[src/rtl/id_scoreboard_pkg.sv]
// rtl/id_scoreboard_pkg.sv - shared types and helpers for the decode-stage register scoreboard
package id_scoreboard_pkg;

  typedef enum logic [1:0] {
    SB_NONE  = 2'd0,
    SB_RAW   = 2'd1,
    SB_FULL  = 2'd2,
    SB_FLUSH = 2'd3
  } sb_stall_e;

  // Occupancy needs to represent 0..DEPTH inclusive.
  function automatic int sb_occ_width(input int depth);
    return $clog2(depth + 1);
  endfunction

endpackage

[src/rtl/sb_pending_match.sv]
// rtl/sb_pending_match.sv - compares one source address against every live writing entry
module sb_pending_match #(
  parameter int ADDR_WIDTH = 5,
  parameter int DEPTH      = 4,
  parameter int PTR_W      = $clog2(DEPTH)
) (
  input  logic [ADDR_WIDTH-1:0]            src,
  input  logic [DEPTH-1:0][ADDR_WIDTH-1:0] dest,
  input  logic [DEPTH-1:0]                 live_we,
  input  logic [PTR_W-1:0]                 head,
  input  logic                             exclude_head,
  output logic                             match
);

  always_comb begin
    match = 1'b0;
    for (int i = 0; i < DEPTH; i++) begin
      if (live_we[i] && (dest[i] == src) && (src != '0) &&
          !(exclude_head && (PTR_W'(i) == head))) begin
        match = 1'b1;
      end
    end
  end

endmodule

[src/rtl/id_scoreboard.sv]
// rtl/id_scoreboard.sv - in-order in-flight destination tracker that stalls issue on RAW, full and flush
module id_scoreboard
  import id_scoreboard_pkg::*;
#(
  parameter int NUM_REGS   = 32,
  parameter int ADDR_WIDTH = $clog2(NUM_REGS),
  parameter int DEPTH      = 4,
  parameter int WB_BYPASS  = 1,
  localparam int OCC_W     = sb_occ_width(DEPTH),
  localparam int PTR_W     = $clog2(DEPTH)
) (
  input  logic                  clock,
  input  logic                  reset,
  input  logic                  issue_valid_ip,
  input  logic [ADDR_WIDTH-1:0] issue_src1_ip,
  input  logic [ADDR_WIDTH-1:0] issue_src2_ip,
  input  logic                  issue_src1_used_ip,
  input  logic                  issue_src2_used_ip,
  input  logic [ADDR_WIDTH-1:0] issue_dest_ip,
  input  logic                  issue_dest_we_ip,
  output logic                  issue_ready_op,
  output logic                  stall_op,
  output sb_stall_e             stall_reason_op,
  input  logic                  retire_valid_ip,
  input  logic [ADDR_WIDTH-1:0] retire_addr_ip,
  input  logic                  flush_ip,
  input  logic [OCC_W-1:0]      flush_keep_ip,
  output logic [OCC_W-1:0]      occupancy_op,
  output logic                  full_op,
  output logic                  empty_op,
  output logic                  error_op
);

  logic [DEPTH-1:0][ADDR_WIDTH-1:0] buf_dest;
  logic [DEPTH-1:0]                 buf_we;
  logic [PTR_W-1:0]                 head_q, tail_q, head_n, tail_n;
  logic [OCC_W-1:0]                 occ_q, occ_n, occ_after_retire;
  logic [DEPTH-1:0]                 live_we;
  logic                             match1, match2, raw, push, pop, exclude_head;

  assign occupancy_op = occ_q;
  assign full_op      = (occ_q == OCC_W'(DEPTH));
  assign empty_op     = (occ_q == '0);

  // An entry is live when its distance from head is below the occupancy.
  always_comb begin
    live_we = '0;
    for (int i = 0; i < DEPTH; i++) begin
      live_we[i] = buf_we[i] && (OCC_W'(PTR_W'(PTR_W'(i) - head_q)) < occ_q);
    end
  end

  assign exclude_head = (WB_BYPASS != 0) && retire_valid_ip;

  sb_pending_match #(.ADDR_WIDTH(ADDR_WIDTH), .DEPTH(DEPTH), .PTR_W(PTR_W)) u_match_src1 (
    .src(issue_src1_ip), .dest(buf_dest), .live_we(live_we), .head(head_q),
    .exclude_head(exclude_head), .match(match1)
  );

  sb_pending_match #(.ADDR_WIDTH(ADDR_WIDTH), .DEPTH(DEPTH), .PTR_W(PTR_W)) u_match_src2 (
    .src(issue_src2_ip), .dest(buf_dest), .live_we(live_we), .head(head_q),
    .exclude_head(exclude_head), .match(match2)
  );

  assign raw            = (issue_src1_used_ip & match1) | (issue_src2_used_ip & match2);
  assign issue_ready_op = ~flush_ip & ~raw & (~full_op | retire_valid_ip);
  assign stall_op       = issue_valid_ip & ~issue_ready_op;

  always_comb begin
    stall_reason_op = SB_NONE;
    if (issue_valid_ip) begin
      if (flush_ip)                          stall_reason_op = SB_FLUSH;
      else if (raw)                          stall_reason_op = SB_RAW;
      else if (full_op && !retire_valid_ip)  stall_reason_op = SB_FULL;
    end
  end

  // A retire on an empty buffer only raises the error; it must not underflow.
  assign push             = issue_valid_ip & issue_ready_op;
  assign pop              = retire_valid_ip & ~empty_op;
  assign head_n           = head_q + PTR_W'(pop);
  assign occ_after_retire = occ_q - OCC_W'(pop);

  always_comb begin
    occ_n  = occ_after_retire + OCC_W'(push);
    tail_n = tail_q + PTR_W'(push);
    if (flush_ip) begin
      occ_n  = (flush_keep_ip < occ_after_retire) ? flush_keep_ip : occ_after_retire;
      tail_n = head_n + PTR_W'(occ_n);
    end
  end

  always_ff @(posedge clock or posedge reset) begin
    if (reset) begin
      buf_dest <= '0;
      buf_we   <= '0;
      head_q   <= '0;
      tail_q   <= '0;
      occ_q    <= '0;
      error_op <= 1'b0;
    end else begin
      if (push) begin
        buf_dest[tail_q] <= issue_dest_ip;
        buf_we[tail_q]   <= issue_dest_we_ip & (issue_dest_ip != '0);
      end
      head_q <= head_n;
      tail_q <= tail_n;
      occ_q  <= occ_n;
      if (retire_valid_ip &&
          (empty_op || (buf_we[head_q] && (retire_addr_ip != buf_dest[head_q])))) begin
        error_op <= 1'b1;
      end
    end
  end

endmodule

[config.mk]
export PLATFORM = asap7
export DESIGN_NAME = id_scoreboard
export DESIGN_NICKNAME = d
export VERILOG_FILES = /design/src/rtl/id_scoreboard_pkg.sv /design/src/rtl/sb_pending_match.sv /design/src/rtl/id_scoreboard.sv
export SDC_FILE = /design/constraint.sdc
export NUM_CORES = 1
export LEC_CHECK = 0
export ABC_CLOCK_PERIOD_IN_PS = 1050
export BUFFER_PORTS_ARGS = -buffer_cell BUFx2_ASAP7_75t_R
export CAP_MARGIN = 20
export CORE_ASPECT_RATIO = 0.9
export CORE_MARGIN = 2
export CORE_UTILIZATION = 23
export CORNER = WC
export DETAILED_ROUTE_END_ITERATION = 6
export PLACE_DENSITY = 0.48
export SLEW_MARGIN = 20
export SYNTH_ARGS = -nofsm -noshare
export SYNTH_HDL_FRONTEND = slang
export SYNTH_SLANG_ARGS = --single-unit
[constraint.sdc]
# times in ps, capacitances in fF
create_clock -name clock -period 1050 [get_ports clock]
set_clock_uncertainty 15 [all_clocks]
set_input_delay 210 -clock clock [delete_from_list [all_inputs] [get_ports clock]]
set_output_delay 210 -clock clock [all_outputs]
set_load 1 [all_outputs]
After elaboration in Yosys (flattened, before gate mapping)
Index checks and enable logic that the tools add are counted.
- output and inout port bits: 10
- word-level logic and storage cells: 126
- flip-flop bits (word level): 32
- bits of input ports: 31
- bitwise operators: 15
- multiplexer cells: 25
- $lt $le $gt $ge: 8
- equality and inequality tests: 13
- add/subtract/negate cells: 9
- reductions and logical operators: 47
- operators by type and width (kind ; count):
    equality test 5 bit ; 8
    logical AND 1 bit ; 36
    bitwise mux 20 bit ; 1
    nonzero test 5 bit ; 3
    less-than comparator 2 x 3 -> 1 bit ; 4
    binary-select mux 5 bit (select 2 bit) ; 1
    demux 5 bit (select 2 bit) ; 1
    two-way mux 1 bit ; 10
    two-way mux 2 bit ; 5
    two-way mux 5 bit ; 2
    bitwise AND 1 bit ; 8
    less-than comparator 2 x 3 -> 1 bit (second input constant) ; 2
    two-way mux 3 bit ; 2
    logical NOT 1 bit ; 5
    inequality test 5 bit ; 1
    NOT 1 bit ; 5
    adder 2 x 1 -> 2 bit ; 2
    bitwise mux 4 bit ; 1
    equality test 2 bit (first input constant) ; 2
    subtractor 1 x 2 -> 2 bit (first input constant) ; 2
    subtractor 2 bit (first input constant) ; 2
    adder 3 x 1 -> 3 bit ; 1
    equality test 3 bit (second input constant) ; 1
    logical NOT 3 bit ; 1
    other kinds (10) ; 11

Logic depth before layout (Yosys ltp)
Gate-level depths: netlist of the first run.
- depth in word-level cells: 18
- depth in mapped cells: 11
- mapped depth without buffers: 8

Hierarchy
From an unflattened synthesis of the first run, not the netlist that was laid out.
- cell total of the unflattened synthesis: 319
- area, all modules: 42.369 um2
- modules (own cells, without submodules) (module ; seq. area each (um2) ; area an instance (um2) ; cells an instance ; instances):
    id_scoreboard ; 12.131 ; 32.513 ; 245 ; 1
    sb_pending_match ; 0.000 ; 4.928 ; 37 ; 2

Worst setup path before layout of the first run
OpenSTA, ideal clock, no wires.
- path kind: input port to output port
- start point: in retire_valid_ip
- end point: out stall_reason_op[1]
- buffers on the path: 3
- data arrival time: 567.4 ps
- path slack: 257.6 ps
- stages on the path: 10
- required time: 825.0 ps
- cells stage by stage: BUFx3 -> AND3x1 -> NOR2x1 -> AO32x1 -> OR3x1 -> AO22x2 -> BUFx6f -> BUFx3 -> NOR2x1 -> OA21x2
- longest elaborated chain between the ends: 12
- elaborated cells on any way between the ends: 33
- those cells by class: mux: 12; bitwise: 3; reduce/logical: 18
- RTL lines (item ; RTL line ; text):
    from (decl) ; id_scoreboard.sv:24 ; input logic retire_valid_ip,
    logical AND 1 bit ; sb_pending_match.sv:19 ; !(exclude_head && (PTR_W'(i) == head))) begin
    logical NOT 1 bit ; sb_pending_match.sv:19 ;
    logical AND 1 bit ; sb_pending_match.sv:18 ; if (live_we[i] && (dest[i] == src) && (src != '0) &&
    two-way mux 1 bit (4 in a row) ; sb_pending_match.sv:18 ;
    bitwise AND 1 bit ; id_scoreboard.sv:65 ; assign raw = (issue_src1_used_ip & match1) | (issue_src2_used_ip & match2);
    bitwise OR 1 bit ; id_scoreboard.sv:65 ;
    two-way mux 2 bit * ; id_scoreboard.sv:73 ; else if (raw) stall_reason_op = SB_RAW;
    two-way mux 2 bit * ; id_scoreboard.sv:72 ; if (flush_ip) stall_reason_op = SB_FLUSH;
    two-way mux 2 bit * ; id_scoreboard.sv:71 ; if (issue_valid_ip) begin
    to (decl) ; id_scoreboard.sv:23 ; output sb_stall_e stall_reason_op,
Mark *: on every way between the ends. The rest lies on a longest branch, timed or not.

Final worst setup path of the first run
- start point: reg head_q[0]
- end point: out stall_op
- longest elaborated chain between the ends: 17
- elaborated cells on any way between the ends: 64
- those cells by class: add/sub: 4; order compare: 4; eq/ne: 3; mux: 8; bitwise: 8; reduce/logical: 37
- RTL lines (item ; RTL line ; text):
    from (decl) ; id_scoreboard.sv:36 ; logic [PTR_W-1:0] head_q, tail_q, head_n, tail_n;
    from (signal assigned) ; id_scoreboard.sv:106 ; head_q <= head_n;
    subtractor 1 x 2 -> 2 bit ; id_scoreboard.sv:49 ; live_we[i] = buf_we[i] && (OCC_W'(PTR_W'(PTR_W'(i) - head_q)) < occ_q);
    less-than comparator 2 x 3 -> 1 bit ; id_scoreboard.sv:49 ;
    logical AND 1 bit ; id_scoreboard.sv:49 ;
    logical AND 1 bit (3 in a row) ; sb_pending_match.sv:18 ;
    two-way mux 1 bit (4 in a row) ; sb_pending_match.sv:18 ;
    bitwise AND 1 bit ; id_scoreboard.sv:65 ;
    bitwise OR 1 bit * ; id_scoreboard.sv:65 ;
    NOT 1 bit * ; id_scoreboard.sv:66 ; assign issue_ready_op = ~flush_ip & ~raw & (~full_op | retire_valid_ip);
    bitwise AND 1 bit * (2 in a row) ; id_scoreboard.sv:66 ;
    NOT 1 bit * ; id_scoreboard.sv:67 ; assign stall_op = issue_valid_ip & ~issue_ready_op;
    bitwise AND 1 bit * ; id_scoreboard.sv:67 ;
    to (decl) ; id_scoreboard.sv:22 ; output logic stall_op,
Marks and branches as above.

==> results of run 1 <==
-- worst paths after layout --
check | end | slack [ps] | depth (start not counted) | from
min in group asynchronous | buf_we[3] | 167 | 2 | reset
worst min register to register | buf_we[0] | 80 | 1 | buf_we[0]
worst max-delay path | stall_op | 142 | 9 | head_q[0]
max in group asynchronous | buf_dest[2] | 801 | 2 | reset
worst max register to register | buf_dest[11] | 301 | 9 | head_q[0]
worst min-delay path | buf_we[0] | 80 | 1 | buf_we[0]
-- state kept, by name, indices dropped and copies added, names as in the netlist --
register and count:
tail_q 2, error_op 1, head_q 2, buf_we 4
occupancy_op 3, buf_dest 20
-- worst max-delay path, stage by stage, from the launching register on --
cell and delay, ps:
DFFASRHQNx1 160, INVx1 78, AND2x2 49, AOI221x1 26, OA211x2 65, OR3x1 51
AO22x2 53, OR3x1 53, AND2x2 33, BUFx2 29
-- placed cells by master (no fill, tap or decap), types with 2 or more instances in the layout --
cell / count
XOR2x2: 44
OA211x2: 12
MAJx2: 3
NOR2x1: 14
OAI21x1: 12
OR2x2: 4
OR4x1: 6
BUFx4: 5
AOI21x1: 7
INVx2: 2
INVx1: 32
AND2x2: 5
AO32x1: 2
AND5x1: 6
AND3x1: 9
AO221x1: 2
OA21x2: 29
AO21x1: 22
TIEHIx1: 32
AND4x1: 3
NAND2x1: 14
OR3x1: 27
XNOR2x2: 5
DFFASRHQNx1: 32
BUFx2: 43
AOI221x1: 3
AOI211x1: 2
-- synthesized netlist by cell type, drive strengths merged --
cell type	count	area (µm²)
XOR2	44	7.06
INV	34	1.50
DFFASRHQN	32	12.1
OA21	29	2.96
OR3	27	2.36
AO21	22	1.92
BUF	16	1.59
NAND2	14	1.22
NOR2	14	1.22
OA211	12	1.40
OAI21	12	1.40
AND3	9	0.787
AOI21	7	0.816
AND5	6	0.700
OR4	6	0.612
AND2	5	0.437
OR2	5	0.525
XNOR2	5	0.802
AND4	3	0.306
AOI221	3	0.612
MAJ	3	0.394
AO221	2	0.292
AO32	2	0.233
AOI211	2	0.350
AO22	1	0.146
OR5	1	0.117
TIEHI	1	0.0437
-- metal layers --
metal | up-vias | wire [µm] | part of all wire | global-route usage
M1 | 1194 | - | - | -
M2 | 1765 | 471 | 0.45 | 0.101
M3 | 122 | 454 | 0.44 | 0.0736
M4 | 31 | 67 | 0.064 | 0.0141
M5 | 0 | 45 | 0.043 | 0.0114
M6 | 0 | 0 | 0 | 0
M7 | - | 0 | 0 | 0
-- area by class of cell --
| type | count | area (µm²) | area share |
|---|---|---|---|
| clock inverters | 1 | 0.0729 | 0.00151 |
| multi-input cells | 234 | 26.7 | 0.552 |
| repair buffers | 42 | 3.06 | 0.0633 |
| clock buffers | 7 | 0.787 | 0.0163 |
| well taps | 92 | 2.68 | 0.0555 |
| tie cells | 32 | 1.40 | 0.0290 |
| flip-flops and latches | 32 | 12.1 | 0.251 |
| inverters | 34 | 1.52 | 0.0314 |
-- power breakdown --
part,switching (W),leakage (nW),internal [W]
Combinational,0.0000545,350,0.0000814
Clock,0.00000947,14.5,0.0000108
Sequential,0.0000240,82.9,0.0000492
Total,0.0000880,447,0.000141
-- per-stage QoR --
stage | util | setup WS [ps] | std cells
detailed placement | 0.270 | 222 | 466
finish | 0.275 | 142 | 474
global route | 0.275 | 114 | 474
CTS | 0.275 | 144 | 474
global placement | 0.270 | 226 | 466
floorplan | - | 258 | 348
-- cell families (layout without fill, tap and decap cells) --
logic type / Yosys count / after routing / synth area share
AND/OR/NAND/NOR: 90 / 90 / 0.198
AO/OA/AOI/OAI: 92 / 92 / 0.242
buffers and inverters: 50 / 84 / 0.0737
other: 1 / 32 / 0.00104
adder cells (fa/ha/maj): 3 / 3 / 0.00938
flip-flops: 32 / 32 / 0.289
XOR/XNOR: 49 / 49 / 0.187
==> impl_summary.md, run 1 <==
Timing
The fmax is 1.10 GHz. The number of hold-slack violations in the final timing report came to 0. Final hold analysis gives a worst-case slack of 80.4 ps. The minimum period implied by the final worst setup slack is 908 ps. The worst-margin pin slew is 223 ps. The max-slew violation total from the final report is 0.

The worst-case headroom to the max-slew limit is 0.302. The period utilization is 0.864. Setup repair after global routing left no endpoint under its margin. Adding up every negative setup slack in the final design gives 0 ps. Setup violations remaining at the end of the flow were counted as 0.

Final layout
The number of fillers in the final layout is 831. The final net count is 412. After routing the design area is 48.3 µm². In the final layout, the share of cells above drive strength 1 is 0.408.

Compared with the post-synthesis result, the final layout area differs by 15.2%. The antenna diode count is 0.

GRT
The number of global-route vias before repair is 2,822. For this run, the total global-route usage over all layers was measured as 0.0409. The total congestion overflow is 0. The first-pass GRT wire length is 1590 µm. Entering global routing, the biggest net connects 33 pins.

Worst setup path
The critical path endpoint category is an output pin. The critical path is of the reg2out type. At the worst endpoint, the required time is 825 ps. The endpoint arrival time on the critical path is 683 ps. The worst setup path is launched from a register. The maximum fanout encountered on the critical timing path is 15.

Power
Summed over all cells, the static leakage comes to 447 nW. After layout, the design draws a total of 0.000230 W. The worst-case vdd ir drop is 0.827 mV.

The power density over the cells is 4760 nW/µm².

Synth
Counting distinct cell types in the post-synthesis netlist gives 32. The number of synthesis warnings is 1. The total of flip-flops plus latches after synthesis is 32. The number of instances in the synthesized netlist is 317.

The average size of a mapped cell is 0.132 µm². Summing every instance area after synthesis gives 41.9 µm². Of the synthesized area, sequential elements account for 0.289.

Place
Routability-driven placement finished with a final weighted congestion of 0.531. Once detailed placement completed, the half-perimeter wirelength came to 857 µm. The quantity of I/O buffers inserted on ports is 40.

The cell area after placement is 47.5 µm².

Drt
The first routing iteration left 55 violations. The wire length per cell is 2.19 µm. The routed design has 1040 µm of wire.

In the routed layout, each cell is associated on average with a via count of 6.57. The final route contains 3,112 vias. In this run the remaining antenna-violating nets after routing total 0. The first detailed-routing pass took 4 iterations.

The number of remaining DRC errors is 0.

CTS
TritonCTS built the clock tree. The clock latency on the worst-skew pair is 79 ps. The maximum number of buffers from clock root to sink is 2. The level count of the clock H-tree is 2.

In this run the post-CTS setup repair buffer count came out at 0. Post-CTS repair changed the size of 0 cells. Counting the buffers created by CTS gives 5. The clock-pin slew reported for the worst setup and hold paths after clock tree synthesis is 32 ps. The tree is rooted in a BUFx4. Counting every sink on the clock net gives 32. The number of hold-repair buffers added at the cts stage is 0.

Floorplan
The area of the core is 176 µm². The floorplan die width is 18.2 µm. The placement row count is 46. The die extent in y is 16.8 µm. The total I/O pin count is 41. The area enclosed by the die boundary is 307 µm².

The initial core utilization is 0.239.

Worst hold path
The path category of the worst min-delay check is reg2reg.

Run
The tool flagged a number of max-cap violations equal to 0.

Run status
The flow ran to the end, and the final reports show no timing, DRC or antenna violations.
No activity file was read; power rests on OpenSTA's default activity.
==> run 2: changes to the inputs <==
ABC_CLOCK_PERIOD_IN_PS = 1170   (was 1050)
GPL_ROUTABILITY_DRIVEN = 0   (was not set)
SYNTH_HIERARCHICAL = 1   (was not set)
SYNTH_MINIMUM_KEEP_SIZE = 0   (was not set)
clock period = 1170 ps   (was 1050 ps; I/O delays follow)
==> run 2 against run 1 <==
  * Hold slack gained 8.4 ps
  * Critical path type unchanged
  * Count of clock-buffer cells in the layout fell by 1
  * Via count hardly changed
  * Utilization shrank 0.59 points
  * Setup slack better by 48 ps
  * Highest routed layer unchanged
  * Clock power shrank 7%
  * Final area is 0.36% higher
  * Critical path depth is 3 higher
==> impl_summary.md, run 2 <==
CTS
The clock-pin slew reported for the worst setup and hold paths after clock tree synthesis is 34 ps. The TritonCTS clock tree is built. CTS saw 32 sinks. The post-cts sizing count is 0. The clock root buffer is BUFx4. Once the clock tree was built, the setup fixing pass inserted 0 buffers. The number of buffers created by CTS is 5. The level count of the clock H-tree is 2. The maximum number of buffers from clock root to sink is 2. The number of hold-repair buffers added at the cts stage is 0. The clock latency on the worst-skew pair is 81 ps.

Worst setup path
In this run the worst path has a maximum fanout of 12. The worst reg-to-reg setup slack is 292 ps. The type of origin of the critical path is a register.

The worst setup path is captured at an output pin. Data arrives at the worst endpoint at 730 ps. STA puts the critical path data required time at 921 ps. The type of the worst setup path is reg2out. The logic depth of the worst register-to-register path is 14.

Final layout
The library cell used most frequently in the layout, excluding fill and tap cells, is BUFx2. 0 antenna diodes ended up in the layout. The finished cells cover 48.5 µm². buf_dest holds more flip-flops than any other register.

The utilization after layout is 0.269. The net count of the finished layout is 414. Of the cells placed in the final design, the portion with a size suffix greater than 1 is 0.383. In the layout the commonest cells are BUFx2, INVx1, NAND2x1. The register with the most flip-flops in the layout has 20 of them. Relative to the synthesized area, the layout overhead comes to 14.5%.

Timing
The number of hold-slack violations in the final timing report was 0. The smallest hold slack is 88.8 ps. The minimum period implied by the final worst setup slack is 979 ps. The max-slew violation total from the final report was 0. The number of setup violations in the final report is 0. In this run the tightest slew margin relative to its limit is 0.282. Setup repair after global routing left no endpoint under its margin. Setup slack on the critical path of the routed design comes to 191 ps. The period utilization is 0.837.

The summed negative setup slack over all endpoints is 0 ps. Timing would allow up to 1.02 GHz. The worst-margin pin slew is 230 ps.

GRT
The first-pass GRT wire length is 1610 µm. The total congestion overflow is 0. The largest net degree at the start of global routing is 33. Across every metal layer, demand over resource in global routing totals 0.0417. The most crowded layer after global routing is M2. The number of global-route vias before repair came to 2,837.

In the global route stage, M4 resource usage came out at 0.0166. The M2 usage in global routing is 0.0955. In the global route stage, M3 resource usage came out at 0.0767.

Synth
Dividing the synthesized area by the synthesized cell count gives 0.133 µm². The number of instances in the synthesized netlist is 319. In the synthesized netlist the async set-or-reset flop fraction comes to 1.00.

The area share of the largest cell type after synthesis is 0.286. The most numerous cell in the Yosys netlist is INVx1. The main flop type after synthesis is DFFASRHQNx1.

DFFASRHQNx1 takes more of the synthesized area than any other cell. The total of flip-flops plus latches after synthesis is 32. By area the synthesized netlist is led by DFFASRHQNx1, XNOR2x2, NAND2x1, OA21x2, XNOR2x1. The post-synthesis instance area is 42.4 µm². For this run, the register share of the synthesized area comes to 0.286.

The distinct cell type count of the synthesized netlist is 34. The Yosys step of the flow raised 34 warnings. Ranked by instance count, the synthesized netlist is headed by INVx1, NAND2x1, DFFASRHQNx1.

Drt
The wire length after detailed routing is 1080 µm. The number of optimization iterations in the first detailed-route pass is 4. The violation count after the first detailed-routing iteration is 55.

After detailed routing, the average wire length per cell comes to 2.25 µm. The number of remaining DRC errors is 0. Summing over every cut layer, the via total after detailed routing is 3,113. The count of nets left with antenna violations once routing finished came out at 0. After detailed routing, the number of vias per cell comes to 6.51.

Worst hold path
The path class of the tightest hold or removal check is reg2reg. The worst hold path passes through 2 cells.

Place
In this run the cell area measured after placement is 47.6 µm². Input and output buffers added on the ports amount to 40. Prior to clock tree synthesis, the placed netlist has a worst setup slack of 258 ps. The HPWL reported at the end of detailed placement is 864 µm.

Run
The max-cap check violation count is 0.

Power
The leakage component of the power is 458 nW. For this design the ratio of total power to cell area is 3610 nW/µm². The worst-case vdd ir drop is 0.726 mV.

Floorplan
In this run the vertical extent of the chip is 16.9 µm. The floorplan die width is 18.3 µm. During I/O placement, the number of pins put on the boundary was 41.

The die covers 309 µm². The initial core utilization is 0.235. The placement row count is 47.

The core region is 180 µm².

Run status
The run finished with clean final reports.
-- run 2: path summary, 6_finish.rpt --
check,startpoint,to
max,occupancy_op[1],stall_op
min,buf_dest[16],buf_dest[16]
max reg2reg,occupancy_op[1],tail_q[1]
min reg2reg,buf_dest[16],buf_dest[16]
max in group asynchronous,reset,buf_dest[13]
min in group asynchronous,reset,buf_we[1]
-- run 2: kinds of logic (layout without fill, tap and decap cells) --
group,Yosys count,count (layout),synth area share
flip-flops,32,32,0.286
XOR/XNOR,49,49,0.191
AO/OA/AOI/OAI,89,89,0.231
buffers and inverters,56,90,0.0867
AND/OR/NAND/NOR,90,90,0.198
other,1,32,0.00103
adder cells (fa/ha/maj),2,2,0.00619
-- run 2: critical path, stage by stage, from the launching register on --
cell and delay, ps:
DFFASRHQNx1 163, AND2x2 74, AO21x1 36, AO21x1 38, AOI21x1 27, AND4x1 57
AND4x1 47, OR4x1 28, OA21x2 36, AOI221x1 24, OA31x2 64, NOR2x1 20
BUFx2 31
-- run 2: report_power, final --
part / switching, W / internal [W]
sequential: 0.0000130 / 0.0000415
combinational: 0.0000448 / 0.0000564
clock: 0.00000937 / 0.00000944
-- run 2: area by class of cell --
cell class                 count  area, µm²
clock buffer                   6      0.714
clock inverter                 2      0.160
fill                         857        132
inverter                      41       1.85
multi-input combinational    230       26.5
sequential                    32       12.1
tap                           94       2.74
tie                           32       1.40
timing repair buffer          41       2.99
-- run 2: metrics by stage --
stage | std cells | power [W]
2_1_floorplan | 350 | 0.000147
3_3_place_gp | 470 | 0.000156
3_5_place_dp | 470 | 0.000157
4_1_cts | 478 | 0.000176
5_1_grt | 478 | 0.000182
6_report | 478 | 0.000175
-- run 2: layer usage --
metal | part of all wire | vias to the layer above | routed length [µm]
M6 | 0 | 0 | 0
M3 | 0.45 | 180 | 484
M5 | 0.047 | 0 | 50
M2 | 0.42 | 1743 | 447
M7 | 0 | - | 0
M4 | 0.085 | 34 | 91
M1 | - | 1156 | -
==> run 3: changes to the inputs <==
ABC_CLOCK_PERIOD_IN_PS = 915   (was 1170)
clock period = 915 ps   (was 1170 ps; I/O delays follow)
==> run 3 against run 2 <==
  * Critical path depth decreased by 1
  * Largest power group unchanged
  * Count of clock-buffer cells in the layout increased by 1
  * Global-route usage decreased by 0.17 points
  * Final area increased by 0.42%
  * Power increased by 27%
==> impl_summary.md, run 3 (synthesis gave the netlist of run 2 again) <==
Run status
The flow ran to the end, and the final reports show no timing, DRC or antenna violations.

GRT
The global router's overall resource usage is 0.0400. The largest net degree at the start of global routing is 33. The number of global-route vias before repair came to 2,848. The first global-routing pass estimated 1570 µm of wire. Global routing finished with a remaining overflow of 0.

Worst setup path
The maximum fanout encountered on the critical timing path is 16. The type of the worst setup path is reg2out. The capture point of the worst reg-to-reg path is tail_q[1].

The logic depth of the worst register-to-register path is 13. The critical path endpoint category is an output pin. The startpoint identified for the worst register-to-register timing path is head_q[1]. STA puts the critical path data required time at 717 ps.

Data on the critical path arrives at its endpoint at 671 ps. The type of origin of the critical path is a register. For flop-to-flop paths, the worst setup slack is 114 ps.

Power
The leakage component of the power is 462 nW. The power density over the cells is 4580 nW/µm². The overall power after layout is 0.000223 W.

Across the VDD grid, the largest voltage drop is 0.834 mV.

CTS
The total number of clock tree sinks is 32. The number of hold-repair buffers added at the cts stage is 0. After clock tree synthesis, the setup repair step added 0 buffers. The post-cts sizing count is 0. TritonCTS built the clock tree. The clock-pin slew reported for the worst setup and hold paths after clock tree synthesis is 29 ps. The level count of the clock H-tree is 2. In this run, CTS created clock tree buffers numbering 5. The root buffer cell chosen for the clock tree is BUFx4. The longest clock path from root to sink contains 2 buffers. The clock latency on the worst-skew pair is 77 ps.

Final layout
The final net count is 417. From synthesis to final layout, the design area changed by 15.0%. More flip-flops sit in one register than any other, and that register is buf_dest. The library cells used most frequently in the layout, excluding fill and tap cells, are BUFx2, INVx1, NAND2x1. Counting the fill cells in the layout gives 884.

The fraction of final layout cells sized beyond drive strength 1 is 0.386. Leaving out fill and tap cells, the most frequent cell in the layout is BUFx2. The register with the most flip-flops in the layout has 20 of them. The antenna diode count is 0.

Drt
The violation count after the first detailed-routing iteration is 111. The overall via count from detail_route is 3,117. The number of remaining DRC errors is 0. Summed over all layers, the routed wires come to 1030 µm. The number of optimization iterations in the first detailed-route pass is 4. The number of nets with antenna violations after detailed routing is 0. The detailed-route vias per instance is 6.49. Dividing the detail-routed wire length by the instance count gives 2.15 µm.

Floorplan
For this configuration, the core starts out at a cell density of 0.235. The floorplan die width is 18.3 µm. The floorplan step defined a die boundary enclosing 309 µm².

The placement row count is 47. The total area inside the core boundary comes to 180 µm². For this design the top-level I/O count stands at 41.

From bottom edge to top edge, the die measures 16.9 µm.

Timing
Summed over all failing endpoints, the final setup total negative slack is 0 ps. The number of setup violations in the final report is 0. The worst path in the final design needs a cycle of 869 ps, including I/O delays and setup. The max-slew violation total from the final report is 0. The worst-margin pin slew is 218 ps. Setup repair after global routing left no endpoint under its margin. The number of hold-slack violations in the final timing report is 0. The fmax is 1.15 GHz. The worst-case headroom to the max-slew limit is 0.318. Of the available clock period, the critical path in the final layout requires 0.950.

Place
The HPWL reported at the end of detailed placement is 857 µm. In this run the tool buffered the top-level ports with 40 buffer cells.

Worst hold path
The path with the worst hold slack has its endpoint at buf_dest[16]. In this run the worst hold path is classified as reg2reg. The worst hold path begins at buf_dest[16]. The worst hold path was traced through 2 stages.

Run
Max-cap violations in this run came to 0.
-- run 3: cell count changes in the layout (fill, tap and decap cells not counted), sizes merged --
cell / previous run / this run
BUF: 47 / 51
INV: 43 / 41
-- run 3: worst max-delay path: stages, from the launching register on --
cell and delay [ps]:
DFFASRHQNx1 147, INVx4 56, MAJx2 51, AOI21x1 17, AND4x1 33, AND4x1 24, OR4x1 58, OA21x2 33
AO221x1 53, OR4x1 66, AOI21x1 20, BUFx2 31
-- run 3: layout make-up --
cell class,count,area (µm²),share of cell area
multi-input cells,230,26.5,0.544
flip-flops and latches,32,12.1,0.249
repair buffers,44,3.21,0.0658
well taps,94,2.74,0.0563
inverters,41,1.85,0.0380
tie cells,32,1.40,0.0287
clock buffers,7,0.860,0.0177
-- run 3: worst max-delay path by stage --
stage	from	to	slack, ps	cells past startpoint
6_report	head_q[1]	stall_reason_op[1]	46	11
5_1_grt	head_q[1]	stall_reason_op[1]	22	11
4_1_cts	head_q[1]	stall_reason_op[1]	46	11
3_5_place_dp	retire_valid_ip	stall_reason_op[1]	106	10
3_3_place_gp	retire_valid_ip	stall_reason_op[1]	108	10
2_1_floorplan	head_q[0]	stall_reason_op[1]	140	13
-- run 3: stage by stage --
step | setup WS, ps | instance area, µm² | instances | hold WS [ps] | utilization
finish | 46.1 | 48.7 | 480 | 88.3 | 0.270
global route | 22.1 | 48.7 | 480 | 90.9 | 0.270
global placement | 108 | 47.9 | 473 | 88.1 | 0.266
floorplan | 140 | 43.7 | 350 | 84.9 | -
detailed placement | 106 | 47.9 | 473 | 88.2 | 0.266
CTS | 46.2 | 48.7 | 480 | 88.7 | 0.270
-- run 3: report_power, final --
group | internal [W] | switching, W
combinational | 0.0000722 | 0.0000574
sequential | 0.0000531 | 0.0000161
clock | 0.0000134 | 0.0000101
total | 0.000139 | 0.0000836
-- run 3: layer usage --
metal | wire [µm] | up-vias | track usage
M5 | 35 | 0 | 0.0108
M2 | 439 | 1763 | 0.0951
M1 | - | 1166 | -
M6 | 0 | 0 | 0
M4 | 87 | 33 | 0.0137
M7 | 0 | - | 0
M3 | 471 | 155 | 0.0748
